--- src/rtl/tetris_pkg.sv ---
// Shared types and constants for the falling-piece game-flow controller.
// The optional soft-drop speed-up is enabled by defining TETRIS_SOFT_DROP_EN.
package tetris_pkg;

  typedef enum logic [2:0] {
    IDLE,
    SPAWN,
    SPAWN_CHK,
    FALL,
    LOCK,
    SCAN,
    CLEAR,
    GAME_OVER
  } state_t;

  localparam logic [3:0]  SHAPE_MIN  = 4'd1;
  localparam logic [3:0]  SHAPE_MAX  = 4'd14;
  localparam logic [15:0] LFSR_SEED  = 16'hACE1;
  // Taps 16,14,13,11 of a right-shifting Fibonacci register map to bits 0,2,3,5.
  localparam logic [15:0] LFSR_TAPS  = 16'h002D;
  localparam int          BLOCK_SIZE = 20;

  // Folds the two unused nibble codes onto valid shapes.
  function automatic logic [3:0] shape_from_nibble(input logic [3:0] v);
    if (v == 4'd0)  return SHAPE_MAX;
    if (v == 4'd15) return SHAPE_MIN;
    return v;
  endfunction

  function automatic logic [31:0] fall_period(input logic [3:0]  lvl,
                                              input logic [31:0] base,
                                              input logic [31:0] step,
                                              input logic [31:0] floor_p);
    logic [31:0] drop;
    drop = ({28'd0, lvl} - 32'd1) * step;
    if (drop >= base || (base - drop) < floor_p) return floor_p;
    return base - drop;
  endfunction

endpackage

--- src/rtl/tetris_shape_lfsr.sv ---
// Pseudo-random shape source: 16-bit Fibonacci LFSR, advanced once per spawn.
// shape_id reflects the current register contents combinationally.
module tetris_shape_lfsr
  import tetris_pkg::*;
#(
  parameter logic [15:0] SEED = LFSR_SEED
) (
  input  logic       iVGA_CLK,
  input  logic       reset,
  input  logic       advance,
  output logic [3:0] shape_id
);

  logic [15:0] lfsr_reg;
  logic [15:0] lfsr_next;
  logic        feedback;

  assign feedback = ^(lfsr_reg & LFSR_TAPS);

  genvar gi;
  generate
    for (gi = 0; gi < 15; gi++) begin : g_shift
      assign lfsr_next[gi] = lfsr_reg[gi+1];
    end
  endgenerate
  assign lfsr_next[15] = feedback;

  always_ff @(posedge iVGA_CLK or posedge reset) begin
    if (reset) begin
      lfsr_reg <= SEED;
    end else if (advance) begin
      lfsr_reg <= lfsr_next;
    end
  end

  assign shape_id = shape_from_nibble(lfsr_reg[3:0]);

endmodule

--- src/rtl/tetris_game_sequencer.sv ---
// Game-flow controller: spawn, timed fall ticks, lock, bottom-up row-clear scan, scoring.
// Define TETRIS_SOFT_DROP_EN to let an active-low soft_drop shorten the fall period by 8x.
module tetris_game_sequencer
  import tetris_pkg::*;
#(
  parameter int unsigned TICK_BASE       = 4500000,
  parameter int unsigned TICK_STEP       = 300000,
  parameter int unsigned TICK_MIN        = 600000,
  parameter int unsigned LINES_PER_LEVEL = 10,
  parameter int unsigned MAX_LEVEL       = 15,
  parameter int unsigned NUM_ROWS        = 24
) (
  input  logic        iVGA_CLK,
  input  logic        reset,
  input  logic        start,
  input  logic        landed,
  input  logic        spawn_blocked,
  input  logic        row_full,
  input  logic        clear_ack,
  input  logic        soft_drop,
  output logic        spawn,
  output logic [3:0]  shape_id,
  output logic        fall_tick,
  output logic        lock,
  output logic [4:0]  scan_row,
  output logic        clear_row,
  output logic [15:0] lines,
  output logic [3:0]  level,
  output logic        game_over
);

  localparam logic [4:0]  BOTTOM_ROW = 5'(NUM_ROWS - 1);
  localparam logic [15:0] LVL_WRAP   = 16'(LINES_PER_LEVEL - 1);
  localparam logic [3:0]  LVL_TOP    = 4'(MAX_LEVEL);

  state_t      state_reg;
  logic [31:0] tick_cnt_reg;
  logic [31:0] thresh_reg;
  logic [15:0] lvl_cnt_reg;
  logic [15:0] lines_reg;
  logic [3:0]  level_reg;
  logic [4:0]  scan_row_reg;
  logic [3:0]  shape_id_reg;
  logic        spawn_reg, fall_tick_reg, lock_reg, clear_row_reg, game_over_reg;
  logic [3:0]  lfsr_shape;
  logic [31:0] period_now;
  logic [31:0] thresh_now;

  tetris_shape_lfsr #(.SEED(LFSR_SEED)) u_shape_lfsr (
    .iVGA_CLK (iVGA_CLK),
    .reset    (reset),
    .advance  (state_reg == SPAWN),
    .shape_id (lfsr_shape)
  );

  assign period_now = fall_period(level_reg, TICK_BASE, TICK_STEP, TICK_MIN);

`ifdef TETRIS_SOFT_DROP_EN
  always_comb begin
    thresh_now = period_now;
    if (!soft_drop) begin
      thresh_now = ((period_now >> 3) == 32'd0) ? 32'd1 : (period_now >> 3);
    end
  end
`else
  logic unused_soft_drop;
  assign unused_soft_drop = soft_drop;
  assign thresh_now       = period_now;
`endif

  // The threshold is latched at FALL entry and at each wrap so a level or
  // button change never truncates the tick already in progress.
  always_ff @(posedge iVGA_CLK or posedge reset) begin
    if (reset) begin
      state_reg     <= IDLE;
      tick_cnt_reg  <= '0;
      thresh_reg    <= 32'(TICK_BASE);
      lvl_cnt_reg   <= '0;
      lines_reg     <= '0;
      level_reg     <= 4'd1;
      scan_row_reg  <= BOTTOM_ROW;
      shape_id_reg  <= SHAPE_MIN;
      spawn_reg     <= 1'b0;
      fall_tick_reg <= 1'b0;
      lock_reg      <= 1'b0;
      clear_row_reg <= 1'b0;
      game_over_reg <= 1'b0;
    end else begin
      spawn_reg     <= 1'b0;
      fall_tick_reg <= 1'b0;
      lock_reg      <= 1'b0;
      case (state_reg)
        IDLE: begin
          if (start) begin
            state_reg    <= SPAWN;
            spawn_reg    <= 1'b1;
            shape_id_reg <= lfsr_shape;
          end
        end
        SPAWN: state_reg <= SPAWN_CHK;
        SPAWN_CHK: begin
          if (spawn_blocked) begin
            state_reg     <= GAME_OVER;
            game_over_reg <= 1'b1;
          end else begin
            state_reg    <= FALL;
            tick_cnt_reg <= '0;
            thresh_reg   <= thresh_now;
          end
        end
        FALL: begin
          if (tick_cnt_reg == thresh_reg - 32'd1) begin
            tick_cnt_reg <= '0;
            thresh_reg   <= thresh_now;
            if (landed) begin
              state_reg <= LOCK;
              lock_reg  <= 1'b1;
            end else begin
              fall_tick_reg <= 1'b1;
            end
          end else begin
            tick_cnt_reg <= tick_cnt_reg + 32'd1;
          end
        end
        LOCK: begin
          scan_row_reg <= BOTTOM_ROW;
          state_reg    <= SCAN;
        end
        SCAN: begin
          if (row_full) begin
            state_reg     <= CLEAR;
            clear_row_reg <= 1'b1;
          end else if (scan_row_reg == 5'd0) begin
            state_reg    <= SPAWN;
            spawn_reg    <= 1'b1;
            shape_id_reg <= lfsr_shape;
          end else begin
            scan_row_reg <= scan_row_reg - 5'd1;
          end
        end
        CLEAR: begin
          // Stay on the same row: the rows above have shifted into it.
          if (clear_ack) begin
            clear_row_reg <= 1'b0;
            state_reg     <= SCAN;
            if (lines_reg != 16'hFFFF) lines_reg <= lines_reg + 16'd1;
            if (lvl_cnt_reg == LVL_WRAP) begin
              lvl_cnt_reg <= '0;
              if (level_reg < LVL_TOP) level_reg <= level_reg + 4'd1;
            end else begin
              lvl_cnt_reg <= lvl_cnt_reg + 16'd1;
            end
          end
        end
        GAME_OVER: begin
          if (start) begin
            lines_reg     <= '0;
            level_reg     <= 4'd1;
            lvl_cnt_reg   <= '0;
            game_over_reg <= 1'b0;
            state_reg     <= SPAWN;
            spawn_reg     <= 1'b1;
            shape_id_reg  <= lfsr_shape;
          end
        end
        default: state_reg <= IDLE;
      endcase
    end
  end

  assign spawn     = spawn_reg;
  assign shape_id  = shape_id_reg;
  assign fall_tick = fall_tick_reg;
  assign lock      = lock_reg;
  assign scan_row  = scan_row_reg;
  assign clear_row = clear_row_reg;
  assign lines     = lines_reg;
  assign level     = level_reg;
  assign game_over = game_over_reg;

endmodule

--- config.mk ---
export PLATFORM = ihp-sg13g2
export DESIGN_NAME = tetris_game_sequencer
export DESIGN_NICKNAME = d
export VERILOG_FILES = /design/src/rtl/tetris_pkg.sv /design/src/rtl/tetris_shape_lfsr.sv /design/src/rtl/tetris_game_sequencer.sv
export SDC_FILE = /design/constraint.sdc
export NUM_CORES = 1
export LEC_CHECK = 0
export ABC_AREA = 0
export BUFFER_PORTS_ARGS = -buffer_cell sg13g2_buf_4
export CAP_MARGIN = 20
export CORE_ASPECT_RATIO = 1.4
export CORE_UTILIZATION = 60
export DETAILED_ROUTE_END_ITERATION = 8
export PLACE_DENSITY_LB_ADDON = 0.05
export SYNTH_ARGS = -nofsm -noshare
export SYNTH_HDL_FRONTEND = slang
export SYNTH_SLANG_ARGS = --single-unit
--- constraint.sdc ---
create_clock -name iVGA_CLK -period 3.95 [get_ports iVGA_CLK]
set_input_delay 0.9875 -clock iVGA_CLK [delete_from_list [all_inputs] [get_ports iVGA_CLK]]
set_output_delay 0.9875 -clock iVGA_CLK [all_outputs]
set_load 0.01 [all_outputs]
==> metrics.md, run 1 <==
| Metric | Value |
|---|---|
| Status | complete, but fails checks |
| Failing checks | fanout limit |
| Row count | 42 |
| Post-DR vias/cell | 6.47 |
| Overflow after GRT | 0 |
| Post-synth top area share | about 50% |
| Sw frac | 24.1% |
| First-pass GRT wire length | roughly 31000 microns |
| Yosys warning count | 1 |
| Sequential share of the synthesized area | between 50% and 60% |
| Final Slew Violations | 0 |
| Complex-gate fraction of the synthesized area | 12.0% |
| Initial Util | 61.6% |
| Largest family of logic cells by synthesized area | simple AND/OR/NAND/NOR gates |
| Leakage | 414 nW |
| Detailed-route via count | 5082 |
| H-tree Lvls | 5 |
| Main synth FF type | dfrbpq_1 |
| GP Congestion | 0.520 |
| Max-fanout violation count | 1 |
| Vias in the first global route | 4853 |
| Sum of negative setup slack | 0 ns |
| Post-CTS sizing | 0 |
| Synthesized area | 0.0113 sq mm |
| Cell variety after synth | 33 |
| Critical Path RT | 4.17 ns |
| Crit path DAT | 2.43 ns |
| Tapcells | 0 |
| Die H | 197 microns |
| Final Net Count | slightly below 800 |
| RSZ-0062 raised after global routing | false |
| Area leader, netlist | dfrbpq_1 |
| Post-Route WL | 18900 microns |
| Max_cap viols | 0 |
| P per Cell Area | 360 mW/mm^2 |
| Net Sw Power | around 0.0012 W |
| Worst-Skew Late Latency | between 0.3 and 0.4 ns |
| Sink Count | 116 |
| Synth top area cells | dfrbpq_1 50%, o21ai_1 6.1%, nor2_1 5.2% |
| Largest net degree at the start of global routing | 17 |
| Simple-Gate Fraction of Synth Area | 21.5% |
| Reg clk slew, reported paths | ~0.020 ns |
| Hold Buf Count CTS | 0 |
| Antenna viol nets, final | 0 |
| Detailed placement HPWL | 13900 microns |
| All-layer global routing usage | 8.78% |
| CP startpoint kind | flop |
| Avg Inst Size Synth | roughly 16 sq um |
| Synth cell count leaders | 116 x dfrbpq_1, 81 x nor2_1, 76 x o21ai_1 |
| Fmax | 454 MHz |
| CTS tree | built |
| Die X | around 150 microns |
| Minimum clock period | 2.20 ns |
| DR pass1 iterations | 4 |
| Port-buffer cells | 40 |
| Most common cell in the synthesized netlist | dfrbpq_1 |
| Pint | 0.00364 W |
| Multiplexer area fraction after synthesis | 4.02% |
| Worst setup EP type | flop |
| Die area | ~0.030 sq mm |
| CORE AREA | 0.0183 sq mm |
| Antenna cells | 0 |
| DRC Markers | 0 |
| Synthesis-to-finish area growth | 18.0% |
| Critical path type | reg -> reg |
| Comb pwr share | 19.6% |
| Final hold vios | 0 |
| WL per Instance | 24.1 microns |
| Syn nets | 693 |
| Final Cycle Share | a little under three fifths |
| Post-synthesis xor/xnor area fraction | under 10% |
| Hold Path Class | reg -> reg |
| Num CTS Buffers | 49 |
| # IOs | 42 |
| Initial DRC count | 330 |
| Final setup violation count | 0 |
| Initial antenna violation count | 0 |
| Power share of the sequential group | 45.5% |
| Clock share of power | 34.8% |
| Synthesized instance count | 685 |
| Setup Buffers After CTS | 0 |
| Rel. slew slack | 82.6% |
| Share of cells above drive strength 1 | around an eighth |
| Worst slew pin tran | 0.436 ns |
| CTS Buffer Depth | 3 |
| Crit Path Max Fanout | 8 |
| Peak supply drop | approximately 3.0 mV |
| Clock Tree Root | buf_8 |
| #FFs+latches synth | 116 |
| Setup Skew | 0.00751 ns |
| Tot Pwr | 0.00479 W |
| Largest register FFs | 32 |
[power by group through the flow]
| stage | clock network, W | logic [W] | registers [W] |
|---|---|---|---|
| finish | 0.00167 | 0.000941 | 0.00218 |
| global route | 0.00175 | 0.00104 | 0.00221 |
| CTS | 0.00168 | 0.000946 | 0.00218 |
| detailed placement | 0 | 0.000938 | 0.00219 |
| global placement | 0 | 0.000905 | 0.00218 |
| floorplan | 0 | 0.000742 | 0.00212 |
[placed cells by master, fill, tap and decap left out, drive strengths merged, types with 25 or more instances in the layout]
cell and instances:
a21oi 42, nand3 31, xor2 27, mux2 25, nand2 56, dfrbpq 116
buf 134, nor2 82, inv 43, o21ai 76
[path summary, 6_finish.rpt]
path	endpoint	slack, ns	startpoint	cells after the start
max in group asynchronous	fall_tick	2.07	reset	6
min reg2reg	u_shape_lfsr.lfsr_reg[13]	0.27	u_shape_lfsr.lfsr_reg[14]	1
min in group asynchronous	lines[14]	0.89	reset	2
max	lines[12]	1.75	lines[1]	8
min	u_shape_lfsr.lfsr_reg[13]	0.27	u_shape_lfsr.lfsr_reg[14]	1
max reg2reg	lines[12]	1.75	lines[1]	8
[metal layers]
layer	track usage [%]	vias to the layer above	wire (microns)
Metal5	0	-	0
Metal4	0.193	0	651
Metal3	12.2	125	7320
Metal2	23.9	2309	10900
Metal1	-	2648	-
[layout make-up]
cell class                      instances  area [sq um]
Sequential cell                       116          5680
Timing Repair Buffer                   85           907
Fill cell                             791          4990
Multi-Input combinational cell        492          4980
Clock buffer                           49          1500
Clock inverter                         12          65.3
Inverter                               31           169
[per-stage QoR]
step | utilization (%) | instances | cell area [sq um] | hold WS [ns] | worst slack [ns]
global placement | 64.2 | 724 | 11700 | 0.253 | 1.72
floorplan | - | 685 | 11300 | 0.247 | 0.766
detailed placement | 64.2 | 724 | 11700 | 0.260 | 1.70
global route | 72.7 | 785 | 13300 | 0.276 | 1.58
CTS | 72.7 | 785 | 13300 | 0.271 | 1.77
finish | 72.7 | 785 | 13300 | 0.269 | 1.75
[logic make-up after synthesis]
kind of cell,after synthesis
compound gates,140
xor+xnor,51
buf+inv,77
flops,116
mux,25
simple gates,276
[critical path, cell delays in order (launching register included)]
cell and delay, ns:
dfrbpq_1 0.25, and4_1 0.26, and4_1 0.25, and4_2 0.23
nand4_1 0.22, o21ai_1 0.43, buf_1 0.26, o21ai_1 0.11
o21ai_1 0.06
Note: power is estimated with default switching activity, not from simulation.
==> run 2, diff against run 1 <==
--- a/config.mk
+++ b/config.mk
@@ -9,7 +9,7 @@
 export BUFFER_PORTS_ARGS = -buffer_cell sg13g2_buf_4
 export CAP_MARGIN = 20
 export CORE_ASPECT_RATIO = 1.4
-export CORE_UTILIZATION = 60
+export CORE_UTILIZATION = 54
 export DETAILED_ROUTE_END_ITERATION = 8
 export PLACE_DENSITY_LB_ADDON = 0.05
 export SYNTH_ARGS = -nofsm -noshare
==> constraint.sdc (replaced) <==
create_clock -name iVGA_CLK -period 1.9 [get_ports iVGA_CLK]
set_input_delay 0.475 -clock iVGA_CLK [delete_from_list [all_inputs] [get_ports iVGA_CLK]]
set_output_delay 0.475 -clock iVGA_CLK [all_outputs]
set_load 0.01 [all_outputs]
==> metrics.md, run 2 (same netlist as run 1, synthesis figures left out) <==
| Metric | Value |
|---|---|
| Metal3 wire length | 7570 microns (+3.4%) |
| Minimum clock period | 1.72 ns (-0.485 ns) |
| Initial Util | 55.8% (-5.8 points) |
| CTS Buffer Depth | 3 (unchanged) |
| Worst slew pin tran | 0.302 ns (-0.134 ns) |
| Dpl ws | 0.0829 ns (-1.61 ns) |
| Final Cell Area | 0.0136 sq mm (+1.9%) |
| Final Slew Violations | 0 (unchanged) |
| Layout Cells excl Fill | 810 (+3.2%) |
| Die X | 157 microns (+4.2%) |
| Port-buffer cells | 40 (unchanged) |
| All-layer global routing usage | 8.23% (-0.55 points) |
| Reg-to-reg endpoint | lines[2] |
| Final hold vios | 0 (unchanged) |
| Failing checks | fanout limit |
| Synthesis-to-finish area growth | 20.2% |
| Worst-Skew Late Latency | 0.36 ns (about the same) |
| Vias in the first global route | 5083 (+4.7%) |
| Final Net Count | 808 (+3.2%) |
| Initial antenna violation count | 0 (unchanged) |
| Rel. slew slack | 88.0% (+5.4 points) |
| Leakage | 512 nW (+24%) |
| DR pass1 iterations | 4 (unchanged) |
| CTS tree | built |
| Detailed-route via count | 5151 (+1.4%) |
| Fmax | 581 MHz (+28%) |
| Hold Path Class | in -> reg |
| Max-fanout violation count | 1 (unchanged) |
| Sum of negative setup slack | 0 ns (unchanged) |
| H-tree Lvls | 5 (unchanged) |
| Share of cells above drive strength 1 | 12.3% (+0.50 points) |
| Status | complete, but fails checks |
| DRC Markers | 0 (unchanged) |
| CORE AREA | 0.0202 sq mm (+10%) |
| Most frequent cells in the layout | 116 x dfrbpq_1, 81 x nor2_1, 76 x o21ai_1, 65 x buf_1, 56 x nand2_1 |
| Placed Cells | 747 (+3.2%) |
| # IOs | 42 (unchanged) |
| DR WL Metal4 | 614 microns (-5.7%) |
| Metal2 wire length | 10800 microns (-0.73%) |
| Row count | 44 (+4.8%) |
| Die area | 0.0324 sq mm (+8.8%) |
| Worst reg2reg path startpoint | lines[1] |
| Post-DR vias/cell | 6.36 (-1.8%) |
| Worst setup EP type | flop |
| Hold path endpoint | fall_tick |
| Area after DPL | 0.0119 sq mm (+1.8%) |
| Reg clk slew, reported paths | 0.02 ns (about the same) |
| First-pass GRT wire length | 31300 microns (+2.2%) |
| CP Launch Point | lines[1] |
| Crit path DAT | 1.95 ns (-0.48 ns) |
| Largest register FFs | 32 (unchanged) |
| GP Congestion | 0.515 (-0.98%) |
| Final Cycle Share | 90.5% (+35 points) |
| Initial DRC count | 301 (-8.8%) |
| R2R Setup Slk | 0.18 ns (-1.57 ns) |
| Hold Startpoint | landed |
| Worst Reg-to-Reg Cells | 8 (unchanged) |
| Overflow after GRT | 0 (unchanged) |
| Most common cell after layout, fill and taps aside | dfrbpq_1 |
| Peak supply drop | 10.3 mV (+250%) |
| Critical path type | reg -> reg |
| Post-Route WL | 19000 microns (+0.70%) |
| P per Cell Area | 741 mW/mm^2 (+110%) |
| Crit Path Max Fanout | 7 (-1) |
| Hold Buf Count CTS | 0 (unchanged) |
| Max_cap viols | 0 (unchanged) |
| CP startpoint kind | flop |
| Worst hold path depth | 2 (+1) |
| Antenna viol nets, final | 0 (unchanged) |
| Final setup violation count | 0 (unchanged) |
| Largest net degree at the start of global routing | 17 (unchanged) |
| Sink Count | 116 (unchanged) |
| WL per Instance | 23.5 microns (-2.4%) |
| Clock Tree Root | buf_8 |
| Antenna cells | 0 (unchanged) |
| Setup Skew | 0.00516 ns (-0.00235 ns) |
| Hold Slack | 0.256 ns (-0.0133 ns) |
| Die H | 206 microns (+4.4%) |
| Detailed placement HPWL | 14100 microns (+1.5%) |
| Tapcells | 0 (unchanged) |
| Critical Path RT | 2.13 ns (-2.04 ns) |
| Num CTS Buffers | 49 (unchanged) |
| RSZ-0062 raised after global routing | false |
| Final worst slack | 0.180 ns (-1.57 ns) |
run 2: cell types whose count changed in the layout (fill, tap and decap cells not counted), sizes merged:
cell	change
buf	+25
run 2: how the worst max path moves through the flow:
stage / end / slack (ns) / cells past startpoint
3_3_place_gp: tick_cnt_reg[14] / 0.12 / 9
5_1_grt: lines[1] / 0.02 / 8
2_1_floorplan: lines[1] / 0.18 / 12
4_1_cts: tick_cnt_reg[26] / 0.07 / 9
3_5_place_dp: tick_cnt_reg[13] / 0.08 / 9
6_report: lines[2] / 0.18 / 8
run 2: final cells by class:
| class | instances | area, sq um |
|---|---|---|
| clock buffer | 49 | 1500 |
| clock inverter | 12 | 65.3 |
| timing repair buffer | 110 | 1150 |
| inverter | 31 | 171 |
| fill | 963 | 6640 |
| sequential | 116 | 5680 |
| multi-input combinational | 492 | 4990 |
run 2: through the flow:
step,total power [W],utilization (%)
floorplan,0.00594,-
global placement,0.00650,59.1
detailed placement,0.00658,59.1
CTS,0.0101,66.9
global route,0.0105,67.1
finish,0.0100,67.1
run 2: per-layer routing:
layer / GRT usage [%] / share of wire (%)
Metal2: 22.3 / 57
Metal3: 11.7 / 40
Metal4: 0.0275 / 3.2
Metal5: 0 / 0
run 2: worst max-delay path: stages, from the launching register on:
cell	delay, ns
dfrbpq_1	0.25
and4_1	0.20
and4_1	0.18
and4_2	0.21
nand4_1	0.15
o21ai_1	0.26
buf_1	0.20
o21ai_1	0.09
o21ai_1	0.05
run 2: timing repair:
action / 4_1_cts / 5_1_grt
resized for setup: 0 / 1
endpoints found under the setup margin: 0 / 25
setup buffers: 0 / 2
run 2: power by group:
part	total (W)	switching (W)	internal (W)
logic	0.00205	0.00109	0.000965
registers	0.00453	0.000375	0.00416
clock network	0.00346	0.000955	0.00251
total	0.0100	0.00242	0.00763
==> run 3, diff against run 2 <==
--- a/config.mk
+++ b/config.mk
@@ -8,8 +8,10 @@
 export ABC_AREA = 0
 export BUFFER_PORTS_ARGS = -buffer_cell sg13g2_buf_4
 export CAP_MARGIN = 20
+export CELL_PAD_IN_SITES_DETAIL_PLACEMENT = 1
+export CELL_PAD_IN_SITES_GLOBAL_PLACEMENT = 2
 export CORE_ASPECT_RATIO = 1.4
-export CORE_UTILIZATION = 54
+export CORE_UTILIZATION = 37
 export DETAILED_ROUTE_END_ITERATION = 8
 export PLACE_DENSITY_LB_ADDON = 0.05
 export SYNTH_ARGS = -nofsm -noshare
==> metrics.md, run 3 (same netlist as run 1, synthesis figures left out) <==
| Metric | Value |
|---|---|
| Dpl ws | 0.0728 ns (-0.0101 ns) |
| Comb pwr share | 20.9% (+0.5 points) |
| Final Cycle Share | 90.9% (+0.34 points) |
| CORE AREA | 0.0300 sq mm (+48%) |
| Most common cell after layout, fill and taps aside | dfrbpq_1 |
| Share of cells above drive strength 1 | 13.0% (+0.69 points) |
| Max-fanout violation count | 1 (unchanged) |
| # IOs | 42 (unchanged) |
| Final hold vios | 0 (unchanged) |
| Row count | 54 (+23%) |
| Largest net degree at the start of global routing | 17 (unchanged) |
| Net Sw Power | 0.00252 W (+4.1%) |
| Die H | 242 microns (+17%) |
| Crit Path Max Fanout | 5 (-2) |
| CTS tree | built |
| Antenna viol nets, final | 0 (unchanged) |
| Critical Path RT | 2.13 ns (about the same) |
| Area after DPL | 0.0120 sq mm (+0.18%) |
| H-tree Lvls | 5 (unchanged) |
| Peak supply drop | 20.9 mV (+100%) |
| DR pass1 iterations | 4 (unchanged) |
| DRC Markers | 0 (unchanged) |
| Setup Skew | 0.00592 ns (+0.000763 ns) |
| GP Congestion | 0.490 (-5.0%) |
| CP startpoint kind | flop |
| Final Slew Violations | 0 (unchanged) |
| Detailed-route via count | 5023 (-2.5%) |
| Hold Buf Count CTS | 0 (unchanged) |
| Vias in the first global route | 5493 (+8.1%) |
| Overflow after GRT | 0 (unchanged) |
| Post-Route WL | 22600 microns (+19%) |
| Final setup violation count | 0 (unchanged) |
| Hold Path Class | reg -> reg |
| Die X | 183 microns (+16%) |
| Post-DR vias/cell | 6.18 (-2.8%) |
| Power share of the sequential group | 44.6% (-0.5 points) |
| Critical path type | reg -> reg |
| Leakage | 1050 nW (+100%) |
| Clock share of power | 34.5% (about the same) |
| Tapcells | 0 (unchanged) |
| Most frequent cells in the layout | 116 x dfrbpq_1, 81 x nor2_1, 76 x o21ai_1, 62 x buf_1, 56 x nand2_1 |
| RSZ-0062 raised after global routing | false |
| Final worst slack | 0.173 ns (-0.00650 ns) |
| Synthesis-to-finish area growth | 20.3% (about the same) |
| All-layer global routing usage | 7.17% (-1.1 points) |
| Detailed placement HPWL | 17100 microns (+21%) |
| Worst-Skew Late Latency | 0.37 ns (about the same) |
| Sw frac | 24.8% (+0.76 points) |
| Max_cap viols | 0 (unchanged) |
| Die area | 0.0441 sq mm (+36%) |
| Reg clk slew, reported paths | 0.02 ns (about the same) |
| Worst setup EP type | flop |
| Pint | 0.00762 W (-0.13%) |
| CTS Buffer Depth | 3 (unchanged) |
| Failing checks | fanout limit |
| Metal3 wire length | 8590 microns (+13%) |
| Rel. slew slack | 84.5% (-3.4 points) |
| DR WL Metal4 | 186 microns (-70%) |
| WL per Instance | 27.8 microns (+18%) |
| Status | complete, but fails checks |
| Largest register FFs | 32 (unchanged) |
| Metal2 wire length | 13800 microns (+27%) |
| Final Cell Area | 0.0136 sq mm (about the same) |
| Crit path DAT | 1.95 ns (about the same) |
| Initial DRC count | 243 (-19%) |
| Initial Util | 37.6% (-18 points) |
| Antenna cells | 0 (unchanged) |
| Num CTS Buffers | 49 (unchanged) |
| Fmax | 579 MHz (-0.38%) |
| Sum of negative setup slack | 0 ns (unchanged) |
| Initial antenna violation count | 0 (unchanged) |
| Minimum clock period | 1.73 ns (+0.00650 ns) |
| Worst slew pin tran | 0.388 ns (+0.0864 ns) |
| Port-buffer cells | 40 (unchanged) |
| Clock Tree Root | buf_8 |
| P per Cell Area | 748 mW/mm^2 (+0.86%) |
| First-pass GRT wire length | 36600 microns (+17%) |
| Sink Count | 116 (unchanged) |
| Final Net Count | 811 (+0.37%) |
-- run 3: cell types whose count changed in the layout (fill, tap and decap cells not counted), sizes merged --
cell	change
buf	+3
-- run 3: per-stage QoR --
| step | util, % | hold slack (ns) | total power, W | cells |
|---|---|---|---|---|
| after floorplan | - | 0.247 | 0.00594 | 685 |
| final | 45.2 | 0.263 | 0.0101 | 813 |
| after global routing | 45.2 | 0.245 | 0.0107 | 813 |
| after CTS | 45.1 | 0.241 | 0.0102 | 812 |
| after global placement | 39.9 | 0.255 | 0.00660 | 751 |
| after detailed placement | 39.9 | 0.258 | 0.00669 | 751 |
-- run 3: final timing paths --
path | start | end | slack (ns) | cells past startpoint
setup reg to reg | lines[2] | lines[9] | 0.17 | 9
max in group asynchronous | reset | thresh_reg[22] | 1.00 | 4
min in group asynchronous | reset | level[0] | 0.39 | 2
hold / removal | u_shape_lfsr.lfsr_reg[8] | u_shape_lfsr.lfsr_reg[7] | 0.26 | 1
hold reg to reg | u_shape_lfsr.lfsr_reg[8] | u_shape_lfsr.lfsr_reg[7] | 0.26 | 1
setup / recovery | lines[2] | lines[9] | 0.17 | 9
-- run 3: power groups by stage --
stage | combinational, W | clock (W) | sequential [W]
6_report | 0.00212 | 0.00350 | 0.00452
5_1_grt | 0.00240 | 0.00368 | 0.00459
4_1_cts | 0.00214 | 0.00355 | 0.00454
3_5_place_dp | 0.00213 | 0 | 0.00456
3_3_place_gp | 0.00207 | 0 | 0.00453
2_1_floorplan | 0.00154 | 0 | 0.00440
-- run 3: area by class of cell --
| cell class | instances | area [sq um] |
|---|---|---|
| inverters | 31 | 171 |
| clock inverters | 12 | 65.3 |
| multi-input cells | 492 | 4990 |
| clock buffers | 49 | 1500 |
| flip-flops and latches | 116 | 5680 |
| repair buffers | 113 | 1150 |
| fillers | 2006 | 16400 |
-- run 3: worst max-delay path, stage by stage (launching register included) --
cell and delay [ns]:
dfrbpq_1 0.24, and4_1 0.20, and4_1 0.22, and4_2 0.23, nand4_1 0.15, o21ai_1 0.12
buf_2 0.12, buf_1 0.15, o21ai_1 0.10, o21ai_1 0.05
-- run 3: metal layers --
metal	part of all wire, %	vias up	track usage (%)
Metal5	0	-	0
Metal4	0.82	0	0
Metal1	-	2698	-
Metal2	61	2291	20.2
Metal3	38	34	9.70
-- run 3: what timing repair did --
action	4_1_cts	5_1_grt
setup endpoints to repair	0	25
setup buffers	0	1
gates resized for setup	0	3
